### src/rtl/uart_pkg.sv
// Shared definitions for the UART transmit arbiter: FSM state encoding and default byte width.
package uart_pkg;

   localparam int DATA_W_DEFAULT = 8;

   typedef enum logic [1:0] {
      IDLE      = 2'd0,
      LAUNCH    = 2'd1,
      WAIT_DONE = 2'd2,
      HOLD      = 2'd3
   } arb_state_e;

endpackage

### src/rtl/uart_tx_arbiter_if.sv
// Requester-side and transmitter-side signals of the UART transmit arbiter.
// The arbiter connects through the slave modport; the requesters and transmitter use master.
interface uart_tx_arbiter_if
   import uart_pkg::*;
#(
   parameter int N_REQ  = 4,
   parameter int DATA_W = DATA_W_DEFAULT
) ();

   localparam int IDX_W = $clog2(N_REQ);

   logic [N_REQ-1:0]        req;
   logic [N_REQ*DATA_W-1:0] req_data;
   logic [N_REQ-1:0]        req_last;
   logic [N_REQ-1:0]        gnt;
   logic [N_REQ-1:0]        ack;
   logic                    tx_start;
   logic [DATA_W-1:0]       tx_data;
   logic                    tx_busy;
   logic                    tx_done;
   logic [IDX_W-1:0]        owner_id;
   logic                    busy;

   modport slave (
      input  req, req_data, req_last, tx_busy, tx_done,
      output gnt, ack, tx_start, tx_data, owner_id, busy
   );

   modport master (
      output req, req_data, req_last, tx_busy, tx_done,
      input  gnt, ack, tx_start, tx_data, owner_id, busy
   );

endinterface

### src/rtl/uart_tx_arbiter_rr_pick.sv
// Combinational round-robin search: first set req bit at or above ptr, wrapping at N_REQ.
module rr_pick #(
   parameter int N_REQ = 4,
   parameter int IDX_W = $clog2(N_REQ)
) (
   input  logic [N_REQ-1:0] req,
   input  logic [IDX_W-1:0] ptr,
   output logic             valid,
   output logic [IDX_W-1:0] idx
);

   logic [IDX_W-1:0] cand [N_REQ];

   // cand[k] is the k-th requester visited when starting the search at ptr
   generate
      for (genvar gi = 0; gi < N_REQ; gi++) begin : g_cand
         assign cand[gi] = (int'(ptr) + gi >= N_REQ) ? IDX_W'(int'(ptr) + gi - N_REQ)
                                                      : IDX_W'(int'(ptr) + gi);
      end
   endgenerate

   always_comb begin
      valid = 1'b0;
      idx   = '0;
      for (int k = N_REQ - 1; k >= 0; k--) begin
         if (req[cand[k]]) begin
            valid = 1'b1;
            idx   = cand[k];
         end
      end
   end

endmodule

### src/rtl/uart_tx_arbiter.sv
// Round-robin arbiter feeding bytes from N_REQ requesters into one UART transmitter,
// keeping the grant locked to one requester until the last byte of its packet.
module uart_tx_arbiter
   import uart_pkg::*;
#(
   parameter int N_REQ   = 4,
   parameter int DATA_W  = DATA_W_DEFAULT,
   parameter int LOCK_TO = 16
) (
   input logic              clk,
   input logic              rst,
   uart_tx_arbiter_if.slave bus
);

   localparam int IDX_W  = $clog2(N_REQ);
   localparam int HOLD_W = $clog2(LOCK_TO);
   localparam logic [IDX_W-1:0]  LAST_IDX = IDX_W'(N_REQ - 1);
   localparam logic [HOLD_W-1:0] HOLD_MAX = HOLD_W'(LOCK_TO - 1);

   arb_state_e        state_q, state_d;
   logic [IDX_W-1:0]  ptr_q, ptr_d;
   logic [HOLD_W-1:0] hold_q, hold_d;
   logic              lock_n_q, lock_n_d;
   logic [N_REQ-1:0]  gnt_q, gnt_d;
   logic [N_REQ-1:0]  ack_q, ack_d;
   logic              tx_start_q, tx_start_d;
   logic [DATA_W-1:0] tx_data_q, tx_data_d;
   logic [IDX_W-1:0]  owner_q, owner_d;

   logic              pick_valid;
   logic [IDX_W-1:0]  pick_idx;
   logic              cap;
   logic              rel;
   logic [IDX_W-1:0]  cap_idx;
   logic [DATA_W-1:0] req_byte [N_REQ];

   generate
      for (genvar gi = 0; gi < N_REQ; gi++) begin : g_byte
         assign req_byte[gi] = bus.req_data[gi*DATA_W +: DATA_W];
      end
   endgenerate

   rr_pick #(
      .N_REQ (N_REQ)
   ) u_rr_pick (
      .req   (bus.req),
      .ptr   (ptr_q),
      .valid (pick_valid),
      .idx   (pick_idx)
   );

   always_ff @(posedge clk or posedge rst) begin
      if (rst) begin
         state_q    <= IDLE;
         ptr_q      <= '0;
         hold_q     <= '0;
         lock_n_q   <= 1'b1;
         gnt_q      <= '0;
         ack_q      <= '0;
         tx_start_q <= 1'b0;
         tx_data_q  <= '0;
         owner_q    <= '0;
      end else begin
         state_q    <= state_d;
         ptr_q      <= ptr_d;
         hold_q     <= hold_d;
         lock_n_q   <= lock_n_d;
         gnt_q      <= gnt_d;
         ack_q      <= ack_d;
         tx_start_q <= tx_start_d;
         tx_data_q  <= tx_data_d;
         owner_q    <= owner_d;
      end
   end

   always_comb begin
      state_d    = state_q;
      ptr_d      = ptr_q;
      hold_d     = hold_q;
      lock_n_d   = lock_n_q;
      gnt_d      = gnt_q;
      ack_d      = '0;
      tx_start_d = 1'b0;
      tx_data_d  = tx_data_q;
      owner_d    = owner_q;
      cap        = 1'b0;
      rel        = 1'b0;
      cap_idx    = owner_q;

      unique case (state_q)
         IDLE: begin
            if (pick_valid) begin
               cap     = 1'b1;
               cap_idx = pick_idx;
            end
         end
         LAUNCH: begin
            if (!bus.tx_busy) begin
               tx_start_d = 1'b1;
               state_d    = WAIT_DONE;
            end
         end
         WAIT_DONE: begin
            // a done that coincides with our own launch pulse belongs to an earlier frame
            if (bus.tx_done && !tx_start_q) begin
               if (lock_n_q) begin
                  rel = 1'b1;
               end else if (bus.req[owner_q]) begin
                  cap = 1'b1;
               end else begin
                  hold_d  = '0;
                  state_d = HOLD;
               end
            end
         end
         HOLD: begin
            if (bus.req[owner_q]) begin
               cap = 1'b1;
            end else if (hold_q == HOLD_MAX) begin
               rel = 1'b1;
            end else begin
               hold_d = hold_q + 1'b1;
            end
         end
         default: state_d = IDLE;
      endcase

      if (cap) begin
         state_d          = LAUNCH;
         tx_data_d        = req_byte[cap_idx];
         gnt_d            = '0;
         gnt_d[cap_idx]   = 1'b1;
         ack_d[cap_idx]   = 1'b1;
         owner_d          = cap_idx;
         lock_n_d         = bus.req_last[cap_idx];
      end

      // releasing owner moves to lowest priority for the next search
      if (rel) begin
         state_d = IDLE;
         gnt_d   = '0;
         ptr_d   = (owner_q == LAST_IDX) ? '0 : owner_q + 1'b1;
      end
   end

   assign bus.gnt      = gnt_q;
   assign bus.ack      = ack_q;
   assign bus.tx_start = tx_start_q;
   assign bus.tx_data  = tx_data_q;
   assign bus.owner_id = owner_q;
   assign bus.busy     = (state_q != IDLE);

endmodule

### src/flat_wrapper.sv
// flat-port wrapper written by rule: the top's interface ports become plain ports
module uart_tx_arbiter_flat import uart_pkg::*;
#(
   parameter int N_REQ   = 4,
   parameter int DATA_W  = DATA_W_DEFAULT,
   parameter int LOCK_TO = 16
)
  (clk, rst, bus_req, bus_req_data, bus_req_last, bus_tx_busy, bus_tx_done, bus_gnt, bus_ack, bus_tx_start, bus_tx_data, bus_owner_id, bus_busy);
  uart_tx_arbiter_if #(.N_REQ(N_REQ), .DATA_W(DATA_W)) bus_i ();
  input logic clk;
  input logic rst;
  input wire logic [$bits(bus_i.req)-1:0] bus_req;
  input wire logic [$bits(bus_i.req_data)-1:0] bus_req_data;
  input wire logic [$bits(bus_i.req_last)-1:0] bus_req_last;
  input wire logic [$bits(bus_i.tx_busy)-1:0] bus_tx_busy;
  input wire logic [$bits(bus_i.tx_done)-1:0] bus_tx_done;
  output wire logic [$bits(bus_i.gnt)-1:0] bus_gnt;
  output wire logic [$bits(bus_i.ack)-1:0] bus_ack;
  output wire logic [$bits(bus_i.tx_start)-1:0] bus_tx_start;
  output wire logic [$bits(bus_i.tx_data)-1:0] bus_tx_data;
  output wire logic [$bits(bus_i.owner_id)-1:0] bus_owner_id;
  output wire logic [$bits(bus_i.busy)-1:0] bus_busy;
  assign bus_i.req = bus_req;
  assign bus_i.req_data = bus_req_data;
  assign bus_i.req_last = bus_req_last;
  assign bus_i.tx_busy = bus_tx_busy;
  assign bus_i.tx_done = bus_tx_done;
  assign bus_gnt = bus_i.gnt;
  assign bus_ack = bus_i.ack;
  assign bus_tx_start = bus_i.tx_start;
  assign bus_tx_data = bus_i.tx_data;
  assign bus_owner_id = bus_i.owner_id;
  assign bus_busy = bus_i.busy;
  uart_tx_arbiter #(.N_REQ(N_REQ), .DATA_W(DATA_W), .LOCK_TO(LOCK_TO)) u_core (.clk(clk), .rst(rst), .bus(bus_i));
endmodule
### config.mk
export PLATFORM = ihp-sg13g2
export DESIGN_NAME = uart_tx_arbiter_flat
export DESIGN_NICKNAME = d
export VERILOG_FILES = /design/src/rtl/uart_pkg.sv /design/src/rtl/uart_tx_arbiter_if.sv /design/src/rtl/uart_tx_arbiter_rr_pick.sv /design/src/rtl/uart_tx_arbiter.sv /design/src/flat_wrapper.sv
export SDC_FILE = /design/constraint.sdc
export NUM_CORES = 1
export LEC_CHECK = 0
export BUFFER_PORTS_ARGS = -buffer_cell sg13g2_buf_4
export CAP_MARGIN = 15
export CORE_AREA = 35 35 113 116
export DETAILED_ROUTE_END_ITERATION = 8
export DIE_AREA = 0 0 148 151
export MAX_ROUTING_LAYER = Metal4
export PLACE_DENSITY = 0.83
export SYNTH_ARGS = -nofsm -noshare
export SYNTH_HDL_FRONTEND = slang
export SYNTH_SLANG_ARGS = --single-unit
### constraint.sdc
create_clock -name clk -period 2.88 [get_ports clk]
set_clock_uncertainty 0.1 [all_clocks]
set_input_delay 0.288 -clock clk [delete_from_list [all_inputs] [get_ports clk]]
set_output_delay 0.288 -clock clk [all_outputs]
set_load 0.05 [all_outputs]
-- Word-level counts from Yosys, hierarchy flattened
Cells that the tools add are included.
- equality and inequality tests: 14
- reduce and logical (&&, ||, !) cells: 10
- bitwise operators: 1
- $lt $le $gt $ge: 12
- muxes and demuxes: 60
- $add $sub $neg: 9
- operators by type and width (kind ; number):
    $mux W2 ; 17
    $mux W4 ; 8
    $mux W1 ; 21
    $lt A2 B3 Y1 const B ; 6
    $bmux W8 S2 ; 1
    $mux W8 ; 2
    $bmux W1 S2 ; 6
    $ge A3 B3 Y1 const B ; 4
    $ne A2 B2 Y1 const B ; 4
    $ne A4 B2 Y1 const B ; 2
    $pmux W4 S2 ; 1
    $sub A2 B1 Y2 const B ; 4
    $add A2 B2 Y3 const B ; 2
    $eq A2 B2 Y1 const B ; 3
    $reduce_and A6 Y1 ; 1
    $reduce_bool A2 Y1 ; 3
    $reduce_and A5 Y1 ; 1
    $add A4 B1 Y4 const B ; 1
    $eq A4 B4 Y1 const B ; 1
    $ne A4 B1 Y1 const B ; 1
    $ne A4 B4 Y1 const B ; 1
    $pmux W2 S2 ; 1
    $reduce_bool A4 Y1 ; 1
    $add A2 B1 Y3 const B ; 1
    other kinds (12) ; 13
- output and inout bits: 20
- bits in registers: 28
- input bits: 44
- logic and storage cells: 115

-- Longest topological paths before layout
Gate-level depths: netlist of run 1.
- depth after elaboration: 17
- mapped depth: 9
- depth with buffers taken out: 7

-- Hierarchy
From an unflattened synthesis of run 1, not the netlist that was laid out.
- cells, all modules: 128
- area total of the unflattened synthesis: 2786.9 um^2
- modules (own cells, without submodules) (module ; instances ; cells each ; area an instance (um^2)):
    uart_tx_arbiter ; 1 ; 116 ; 2656.2
    rr_pick ; 1 ; 12 ; 130.6

-- Worst setup path after synthesis of run 1
No wires, ideal clock.
- kind: flip-flop to flip-flop
- start: register u_core.owner_q[0] (netlist: u_core.bus.owner_id[0])
- end: register u_core.tx_data_q[0] (netlist: u_core.bus.tx_data[0])
- period minus slack after synthesis: 1451 ps
- slack: 1429 ps
- cell stages (with the launch flop): 7
- required time: 2642 ps
- data arrival time: 1213 ps
- cells stage by stage: dfrbpq_1 mux4_1 a21o_1 buf_4 and3_2 buf_8 a221oi_1
- longest elaborated chain between the ends: 6
- elaborated cells on any way between the ends: 12
- ends and longest elaborated chain (item ; line ; text):
    from (decl) ; uart_tx_arbiter.sv:28 ; logic [IDX_W-1:0] owner_q, owner_d;
    from (signal assigned) ; uart_tx_arbiter.sv:72 ; owner_q <= owner_d;
    $bmux W1 S2 / $mux W2 (equally long branches) ; uart_tx_arbiter.sv:108, uart_tx_arbiter.sv:117, uart_tx_arbiter.sv:92 ;
    $mux W1 (implied by the code) / $mux W2 (equally long branches) ; uart_tx_arbiter.sv:108, uart_tx_arbiter.sv:117, uart_tx_arbiter.sv:90 ;
    $mux W1 / $not A2 Y3 (equally long branches) ; uart_tx_arbiter.sv:108, uart_tx_arbiter.sv:117, uart_tx_arbiter.sv:130 ;
    $mux W1 / $bmux W8 S2 (equally long branches) ; uart_tx_arbiter.sv:106, uart_tx_arbiter.sv:130 ;
    $mux W1 / $mux W8 (equally long branches) ; uart_tx_arbiter.sv:105, uart_tx_arbiter.sv:130 ;
    $pmux W1 S3 / $mux W8 (equally long branches) ; uart_tx_arbiter.sv:90, uart_tx_arbiter.sv:130 ;
    to (signal assigned) ; uart_tx_arbiter.sv:71 ; tx_data_q <= tx_data_d;
    to (decl) ; uart_tx_arbiter.sv:27 ; logic [DATA_W-1:0] tx_data_q, tx_data_d;
Several ways; a longest one is shown, not always the timed one. The select of a mux whose other input is x is not followed.
A chain may end at the register's enable or synchronous reset.

-- Worst setup path after layout of run 1
- start: register u_core.state_q[1]
- end: register u_core.tx_data_q[7] (netlist: u_core.bus.tx_data[7])
- longest elaborated chain between the ends: 6
- elaborated cells on any way between the ends: 9
- ends and longest elaborated chain (item ; line ; text):
    from (decl) ; uart_tx_arbiter.sv:20 ; arb_state_e state_q, state_d;
    from (signal assigned) ; uart_tx_arbiter.sv:64 ; state_q <= state_d;
    $logic_not A2 Y1 ; uart_tx_arbiter.sv:90 ; unique case (state_q)
    $mux W2 ; uart_tx_arbiter.sv:90 ;
    $not A2 Y3 (implied by the code) ; uart_tx_arbiter.sv:130 ; tx_data_d = req_byte[cap_idx];
    $bmux W8 S2 ; uart_tx_arbiter.sv:130 ;
    $mux W8 (implied by the code) (2 in a row) ; uart_tx_arbiter.sv:130 ;
Several ways; a longest one is shown, not always the timed one. The select of a mux whose other input is x is not followed.

==> impl_metrics.toml, run 1 <==
[sta]
finalSetupTns_ps = 0
max_slew_margin_pct = 89.4
timing.fmax_mhz = 549
fin_crit_ps = 1820
rsz0062_at_grt = "false"
worstMarginPinSlew_ps = 266
final.period_utilization_pct = 63.3
setup_viol = 0
slew_violations = 0
hold_viol_final = 0
drv_fanout = 0
timing.final.ws_setup_ps = 1060

[critical_path]
crit_path_frequent_cell = "buf_1"
max_stage_delay_ps = 250
criticalPathCategory = "register to register"
path_max_fanout = 8
required_ps = 2840
cp_slowest_cell = "dfrbpq_1"
critPathArrivalTime_ps = 1780
crit_chain = "or2_1 -> a21oi_2 -> nand2b_1 -> and2_2 -> inv_4 -> buf_1 -> buf_1 -> a22oi_1 -> a221oi_1"
r2r_slack_ps = 1060
end_kind = "register"
cp_top_family = "simple AND/OR/NAND/NOR gates"
path_buf_inv = 3
start_kind = "register"

[grt]
first_global_vias = 1646
grt_pass1_wl_um = 11500
gr-usage-all-layers_pct = 6.40
gr-total-overflow = 0
antenna_found_initial = 0
grt_start_max_net_pins = 9

[power]
p_per_area_nw_per_um2 = 496
leakagePower_nw = 156
ir_drop_v = 0.00363
power_w = 0.00190

[clock_network]
cts.clk_slew.worst_paths_ps = 50
ctsHoldBuffers = 0
insertion_delay_ps = 190
htree_levels = 2
post_cts_resized = 0
cts_sinks = 28
cts_setup_buffers = 0
numCtsBuffers = 5
cts_tree = "done"
cts-root-buf = "buf_4"
cts_buffer_depth = 2

[worst_hold_path]
hold_path.class = "input port to register"

[final_layout]
area_growth_pct = 32.9
final_nets = 297
finalInstanceArea_um2 = 3830
n_fill_cell = 310
drive_above_1_share_pct = 29.5
diodes = 0

[placement]
gp_congestion = 0.654
hpwl_um = 6480
pre_cts_slack_ps = 1000
io_buffers = 63
dpl-instance-area_um2 = 3760

[synth]
synth_cell_types = 28
ys_seq_area_share_pct = 47.6
synth.largest_area_cell = "dfrbpq_1"
synth_area_leaders = "dfrbpq_1 (48%), a22oi_1 (8.3%), and2_1 (6.3%), a221oi_1 (5.0%), nor2_1 (4.5%)"
synthTopCellsByCount = "dfrbpq_1 (28), a22oi_1 (22), and2_1 (20), nor2_1 (18)"
synthesis.nets = 223
synth_top_cell_area_share_pct = 47.6
synth_cells = 179
synth_most_common_cell = "dfrbpq_1"
ys_ff_latch = 28
yosys_warnings = 1
avgSynthCellArea_um2 = 16.1
synthFlopType = "dfrbpq_1"
syn_area_um2 = 2880

[floorplan]
tapCellCount = 0
die_h_um = 151
rows = 20
die_x_um = 148
die_area_um2 = 22300
initial_core_util_pct = 49.0
ios = 64
coreArea_um2 = 5880

[drt]
post_drt_via_cell_ratio = 6.02
wl_per_cell_um = 30.6
drt-total-wl_um = 7670
first_iter_violations = 144
drcViolationCount = 0
vias = 1510
drtAntennaViolNets = 0
dr.pass1.iters = 4

[flow_run]
drv_cap = 0

[status]
status = "finished clean"
==> path summary, 6_finish.rpt <==
| path | start | end | cells past startpoint |
|---|---|---|---|
| worst max register to register | u_core.state_q[1] | u_core.bus.tx_data[7] | 9 |
| worst max-delay path | u_core.state_q[1] | u_core.bus.tx_data[7] | 9 |
| max in group asynchronous | rst | u_core.lock_n_q | 4 |
| worst min register to register | u_core.bus.tx_data[0] | u_core.bus.tx_data[0] | 2 |
| worst min-delay path | bus_tx_busy | u_core.bus.tx_start | 2 |
| min in group asynchronous | rst | u_core.bus.tx_data[2] | 2 |
==> cell type report <==
cell class / instances / area, µm² / share of cell area, %
clock buffer: 5 / 72.6 / 1.90
inverter: 14 / 81.6 / 2.13
multi-input combinational: 126 / 1280 / 33.4
sequential: 28 / 1370 / 35.8
timing repair buffer: 78 / 1020 / 26.7
==> power breakdown <==
| group | switching (W) | internal (W) |
|---|---|---|
| Sequential | 0.0000855 | 0.000769 |
| Combinational | 0.000545 | 0.000358 |
| Clock | 0.0000763 | 0.0000642 |
==> placed cells by master (no fill, tap or decap), types with 4 or more instances in the layout <==
| cell | n |
|---|---|
| nand3_1 | 7 |
| nor2_1 | 18 |
| a221oi_1 | 10 |
| a22oi_1 | 22 |
| nand2b_1 | 6 |
| a21oi_1 | 13 |
| buf_1 | 15 |
| nand2_1 | 5 |
| buf_4 | 68 |
| dfrbpq_1 | 28 |
| inv_1 | 13 |
| and2_1 | 20 |
| o21ai_1 | 4 |
==> state kept, by name, summed over array words and instances (netlist names) <==
name                 count
u_core.bus.tx_start      1
u_core.lock_n_q          1
u_core.bus.owner_id      2
u_core.bus.gnt           4
u_core.bus.tx_data       8
u_core.state_q           2
u_core.ptr_q             2
u_core.bus.ack           4
u_core.hold_q            4
==> layer usage <==
metal | vias to the layer above | GRT usage [%] | wire [µm]
Metal1 | 809 | - | -
Metal2 | 673 | 12.5 | 4620
Metal3 | 28 | 6.65 | 2890
Metal4 | 0 | 0 | 158
Metal5 | - | - | 0
==> metrics by stage <==
stage / instances / hold slack, ps / util (%)
5_1_grt: 251 / 118 / 65.1
6_report: 251 / 133 / 65.1
3_5_place_dp: 246 / 201 / 63.9
4_1_cts: 251 / 128 / 65.1
2_1_floorplan: 179 / 183 / -
3_3_place_gp: 246 / 201 / 63.9
==> cell families (layout without fill, tap and decap cells) <==
group	count (synthesis)	after routing	synth area share (%)
XOR/XNOR	1	1	0.504
AND/OR/NAND/NOR	70	70	21.3
AO/OA/AOI/OAI	53	53	20.6
buffers and inverters	25	97	8.00
multiplexers	2	2	1.95
flip-flops	28	28	47.6
No activity file was read; power rests on OpenSTA's default activity.
==> run 2: changes to the inputs <==
Clock period 2.88 ns to 1.7 ns, I/O delays scaled along.
==> run 2 against run 1 <==
  * Power rose by 70%
  * Utilization rose by 0.65 points
  * Critical path depth fell by 1
  * Via count fell by 1.9%
  * Combinational power rose by 69%
  * Non-clock buffer count rose by 3
  * Register-to-register slack got worse by 910 ps
  * Worst setup slack got worse by 910 ps
  * Sequential share of layout area fell by 0.35 points
  * Final area rose by 1.0%
  * Sequential power rose by 70%
  * Sequential cell count did not move
==> impl_metrics.toml, run 2 (synthesis results as in run 1) <==
[sta]
drv_fanout = 0
slew_violations = 0
fin_crit_ps = 1550
final.period_utilization_pct = 91.4
timing.fmax_mhz = 644
max_slew_margin_pct = 88.8
worstMarginPinSlew_ps = 280
rsz0062_at_grt = "false"
hold_viol_final = 0
finalSetupTns_ps = 0
timing.final.ws_setup_ps = 146
setup_viol = 0

[critical_path]
criticalPathCategory = "register to register"
end_kind = "register"
crit_chain = "or2_1 -> a21oi_2 -> nand2b_1 -> and2_2 -> inv_4 -> buf_1 -> a22oi_1 -> a221oi_1"
cp_top_family = "simple AND/OR/NAND/NOR gates"
start_kind = "register"
cp_slowest_cell = "dfrbpq_1"
path_buf_inv = 2
required_ps = 1660
path_max_fanout = 8
critPathArrivalTime_ps = 1520
r2r_slack_ps = 150
max_stage_delay_ps = 240

[power]
seqPwrFrac_pct = 44.9
internal_power_w = 0.00204
ir_drop_v = 0.0106
switching_share_pct = 36.7
p_sw_w = 0.00118
clkPwrFrac_pct = 7.5
leakagePower_nw = 151
pwr-share-comb_pct = 47.6
p_per_area_nw_per_um2 = 832

[placement]
gp_congestion = 0.653
pre_cts_slack_ps = 153
hpwl_um = 6370
io_buffers = 63
dp.cells = 248

[clock_network]
htree_levels = 2
cts_setup_buffers = 0
cts.clk_slew.worst_paths_ps = 50
cts_sinks = 28
cts_tree = "done"
cts-root-buf = "buf_4"
insertion_delay_ps = 200
post_cts_resized = 0
numCtsBuffers = 5
ctsHoldBuffers = 0
cts_buffer_depth = 2

[grt]
first_global_vias = 1589
grt_start_max_net_pins = 9
gr-usage-all-layers_pct = 6.23
gr-total-overflow = 0
antenna_found_initial = 0
grt_pass1_wl_um = 11000

[floorplan]
rows = 20
initial_core_util_pct = 49.0
die_h_um = 151
die_area_um2 = 22300
tapCellCount = 0
ios = 64
coreArea_um2 = 5880
die_x_um = 148

[final_layout]
diodes = 0
drive_above_1_share_pct = 30.7
stdcell_count = 254
n_fill_cell = 324
largest_reg_flops = 8
final_nets = 300
area_growth_pct = 34.2
final_cell_mix = "buf_4 (68), dfrbpq_1 (28), a22oi_1 (22)"
layout_commonest_cell = "buf_4"

[drt]
drcViolationCount = 0
vias = 1482
drtAntennaViolNets = 0
wl_per_cell_um = 29.3
post_drt_via_cell_ratio = 5.83
first_iter_violations = 104
dr.pass1.iters = 4
drt-total-wl_um = 7430

[worst_hold_path]
hold_path.class = "input port to register"

[status]
status = "finished clean"

[flow_run]
drv_cap = 0
[run 2: worst paths after layout]
path / start / to / depth (start not counted)
max in group asynchronous: rst / u_core.bus.tx_start / 4
worst max register to register: u_core.state_q[1] / u_core.bus.tx_data[7] / 8
worst min register to register: u_core.bus.tx_data[5] / u_core.bus.tx_data[5] / 2
min in group asynchronous: rst / u_core.bus.tx_data[1] / 2
worst max-delay path: u_core.state_q[1] / u_core.bus.tx_data[7] / 8
worst min-delay path: bus_req_data[19] / u_core.bus.tx_data[3] / 3
[run 2: metrics by stage]
stage	power (W)	utilization, %	area [µm²]	hold slack (ps)
2_1_floorplan	0.00257	-	2880	133
3_3_place_gp	0.00298	64.3	3780	200
3_5_place_dp	0.00300	64.3	3780	206
4_1_cts	0.00324	65.5	3850	2.06
5_1_grt	0.00340	65.8	3870	90.0
6_report	0.00322	65.8	3870	89.4
[run 2: worst min-delay path: cells and delay by family]
family                 cells  cell delay, ps
AOI/OAI and AO/OA          2             130
buffers and inverters      1              60
[run 2: final cells by class]
class	instances	area, µm²	area share (%)
multi-input cells	126	1280	33.1
clock buffers	5	72.6	1.88
flip-flops and latches	28	1370	35.5
repair buffers	81	1060	27.5
inverters	14	81.6	2.11
[run 2: power by group through the flow]
| stage | logic (W) | registers, W | clock network (W) |
|---|---|---|---|
| after global placement | 0.00152 | 0.00146 | 0 |
| final | 0.00153 | 0.00145 | 0.000240 |
| after global routing | 0.00167 | 0.00147 | 0.000266 |
| after detailed placement | 0.00154 | 0.00146 | 0 |
| after CTS | 0.00155 | 0.00145 | 0.000248 |
| after floorplan | 0.000847 | 0.00172 | 0 |
[run 2: layer usage]
metal	share of wire [%]	vias up	wire length, µm	global-route usage (%)
Metal5	0	-	0	-
Metal4	2.3	0	169	0
Metal3	37	26	2750	6.45
Metal2	61	643	4510	12.2
Metal1	-	813	-	-
==> run 3: changes to the inputs <==
Settings changed: ABC_AREA set to 1, CORE_AREA 35 35 113 116 to 35 35 116 119, DIE_AREA 0 0 148 151 to 0 0 151 154, PLACE_DENSITY 0.83 to 0.81.
==> run 3 against run 2 <==
  * Register-to-register slack improved by 50 ps
  * Utilization fell by 1.1 points
  * Worst setup slack improved by 50 ps
  * Global-route usage rose by 0.10 points
  * Count of clock-buffer cells in the layout did not move
  * Combinational power rose by 24%
  * Die area rose by 4.1%
==> impl_metrics.toml, run 3 <==
[critical_path]
crit_chain = "nor2_1 -> nor2_1 -> nand2_1 -> nand3_1 -> nand2_1 -> nand2_2 -> buf_2 -> nand3_1 -> nor2b_1 -> nor2_1 -> nor2b_1 -> nor2b_1"
cp_slowest_cell = "dfrbpq_1"
required_ps = 1670
cp_top_family = "simple AND/OR/NAND/NOR gates"
critPathArrivalTime_ps = 1480
r2r_slack_ps = 200
end_kind = "register"
path_max_fanout = 8
rr_startpoint = "u_core.ptr_q[1]"
start_kind = "register"
ff2ff_path_depth = 12
path_buf_inv = 1
criticalPathCategory = "register to register"
max_stage_delay_ps = 240
worstSetupPathDepth = 12
reg2reg_to = "u_core.bus.tx_data[6]"

[power]
switching_share_pct = 39.6
seqPwrFrac_pct = 40.0
leakagePower_nw = 165
clkPwrFrac_pct = 6.6
ir_drop_v = 0.00396
p_sw_w = 0.00140
internal_power_w = 0.00214
pwr-share-comb_pct = 53.4
p_per_area_nw_per_um2 = 855

[floorplan]
die_x_um = 151
ios = 64
tapCellCount = 0
initial_core_util_pct = 48.6
rows = 21
die_area_um2 = 23300
die_h_um = 154
coreArea_um2 = 6400

[drt]
wirelength_metal2_um = 3870
wl_per_cell_um = 25.7
post_drt_via_cell_ratio = 5.64
dr.pass1.iters = 5
dr_wl_metal3_um = 3840
drtAntennaViolNets = 0
drt-total-wl_um = 7840
first_iter_violations = 74
drcViolationCount = 0
wl_metal4_um = 127
vias = 1721

[grt]
grt_pass1_wl_um = 11900
antenna_found_initial = 0
first_global_vias = 1815
gr-usage-all-layers_pct = 6.33
gr-total-overflow = 0
grt_start_max_net_pins = 9

[final_layout]
drive_above_1_share_pct = 28.5
diodes = 0
area_growth_pct = 33.1
final_cell_mix = "buf_4 (68), nand2_1 (31), nand3_1 (29)"
layout_commonest_cell = "buf_4"
final_nets = 351
largest_reg_flops = 8

[clock_network]
post_cts_resized = 0
insertion_delay_ps = 190
ctsHoldBuffers = 0
htree_levels = 2
cts.clk_slew.worst_paths_ps = 50
cts_tree = "done"
numCtsBuffers = 5
cts_buffer_depth = 2
cts_setup_buffers = 0
cts-root-buf = "buf_4"
cts_sinks = 28

[worst_hold_path]
holdPathEnd = "u_core.bus.tx_start"
holdPathStages = 2
hold_start = "bus_tx_busy"
hold_path.class = "input port to register"

[synth]
synth.largest_area_cell = "dfrbpq_1"
synth_most_common_cell = "nand2_1"
ys_ff_latch = 28
avgSynthCellArea_um2 = 13.8
synthTopCellsByCount = "nand2_1 (31), nand3_1 (29), dfrbpq_1 (28), nor2_1 (23), nor2b_1 (22)"
synth_area_leaders = "dfrbpq_1 (44%), nand3_1 (8.5%), nand2_1 (7.2%), nor2b_1 (6.4%), nor2_1 (5.4%)"
synthXorXnorAreaFrac_pct = 0.466
synth_cell_types = 24
yosys_warnings = 1
muxShareOfSynthArea_pct = 0
syn_area_um2 = 3110
synthesis.nets = 270
synth_compound_area_share_pct = 8.34
synthFlopType = "dfrbpq_1"
ys_seq_area_share_pct = 44.1
synth_top_cell_area_share_pct = 44.1
synth_cells = 226
synth_comb_area_leader = "simple AND/OR/NAND/NOR gates"
synthSimpleGateAreaFrac_pct = 39.8

[sta]
slew_violations = 0
finalSetupTns_ps = 0
final.period_utilization_pct = 88.5
worstMarginPinSlew_ps = 223
rsz0062_at_grt = "false"
timing.fmax_mhz = 665
hold_slack_ps = 22.0
drv_fanout = 0
setup_viol = 0
hold_viol_final = 0
max_slew_margin_pct = 91.1
fin_crit_ps = 1500

[placement]
io_buffers = 63
gp_congestion = 0.705
hpwl_um = 6830

[flow_run]
drv_cap = 0

[status]
status = "finished clean"
## run 3: cell types whose count changed after synthesis, sizes merged, moves of 10 or more
cell	change
and2	-21
nand4	+12
nor2b	+22
nand3	+22
a221oi	-10
nand2	+33
a22oi	-22
## run 3: how the worst max path moves through the flow
stage / startpoint / end / slack, ps
2_1_floorplan: u_core.bus.owner_id[0] / u_core.state_q[0] / 350
3_3_place_gp: u_core.ptr_q[1] / u_core.bus.tx_data[1] / 300
3_5_place_dp: bus_req[0] / u_core.bus.tx_data[3] / 210
4_1_cts: u_core.ptr_q[1] / u_core.bus.tx_data[6] / 220
5_1_grt: u_core.ptr_q[0] / u_core.bus.tx_data[3] / 80
6_report: u_core.ptr_q[1] / u_core.bus.tx_data[6] / 200
## run 3: metal layers
metal	global-route usage [%]	vias to the layer above	share of wire, %
Metal5	-	-	0
Metal4	0.0189	0	1.6
Metal3	8.39	35	49
Metal2	10.1	759	49
Metal1	-	927	-
## run 3: area by class of cell
| cell class | count | area [µm²] |
|---|---|---|
| flip-flops and latches | 28 | 1370 |
| inverters | 22 | 136 |
| fillers | 365 | 2260 |
| clock buffers | 5 | 72.6 |
| multi-input cells | 169 | 1510 |
| repair buffers | 81 | 1050 |
## run 3: per-stage QoR
step | util, % | worst slack [ps] | std cells | power, W | cell area, µm²
4_1_cts | 64.7 | 218 | 305 | 0.00357 | 4140
5_1_grt | 64.7 | 79.1 | 305 | 0.00378 | 4140
2_1_floorplan | - | 349 | 226 | 0.00278 | 3110
3_5_place_dp | 63.5 | 209 | 300 | 0.00334 | 4070
3_3_place_gp | 63.5 | 304 | 300 | 0.00330 | 4070
6_report | 64.7 | 196 | 305 | 0.00354 | 4140
## run 3: power groups by stage
stage	Sequential [W]	Clock (W)	Combinational, W
after floorplan	0.00169	0	0.00109
after global placement	0.00142	0	0.00188
after detailed placement	0.00142	0	0.00191
after CTS	0.00142	0.000241	0.00191
after global routing	0.00144	0.000261	0.00208
final	0.00141	0.000234	0.00189
## run 3: kinds of logic (layout without fill, tap and decap cells)
kind of cell    Yosys count  count (layout)
flops                    28              28
buf+inv                  29             108
xor+xnor                  1               1
simple gates            142             142
compound gates           26              26
## run 3: worst reg2reg max path, delay by kind of cell (launching register included)
kind | cells | stage delay (ps)
and+or+nand+nor | 11 | 920
DFF | 1 | 240
buffers and inverters | 1 | 140
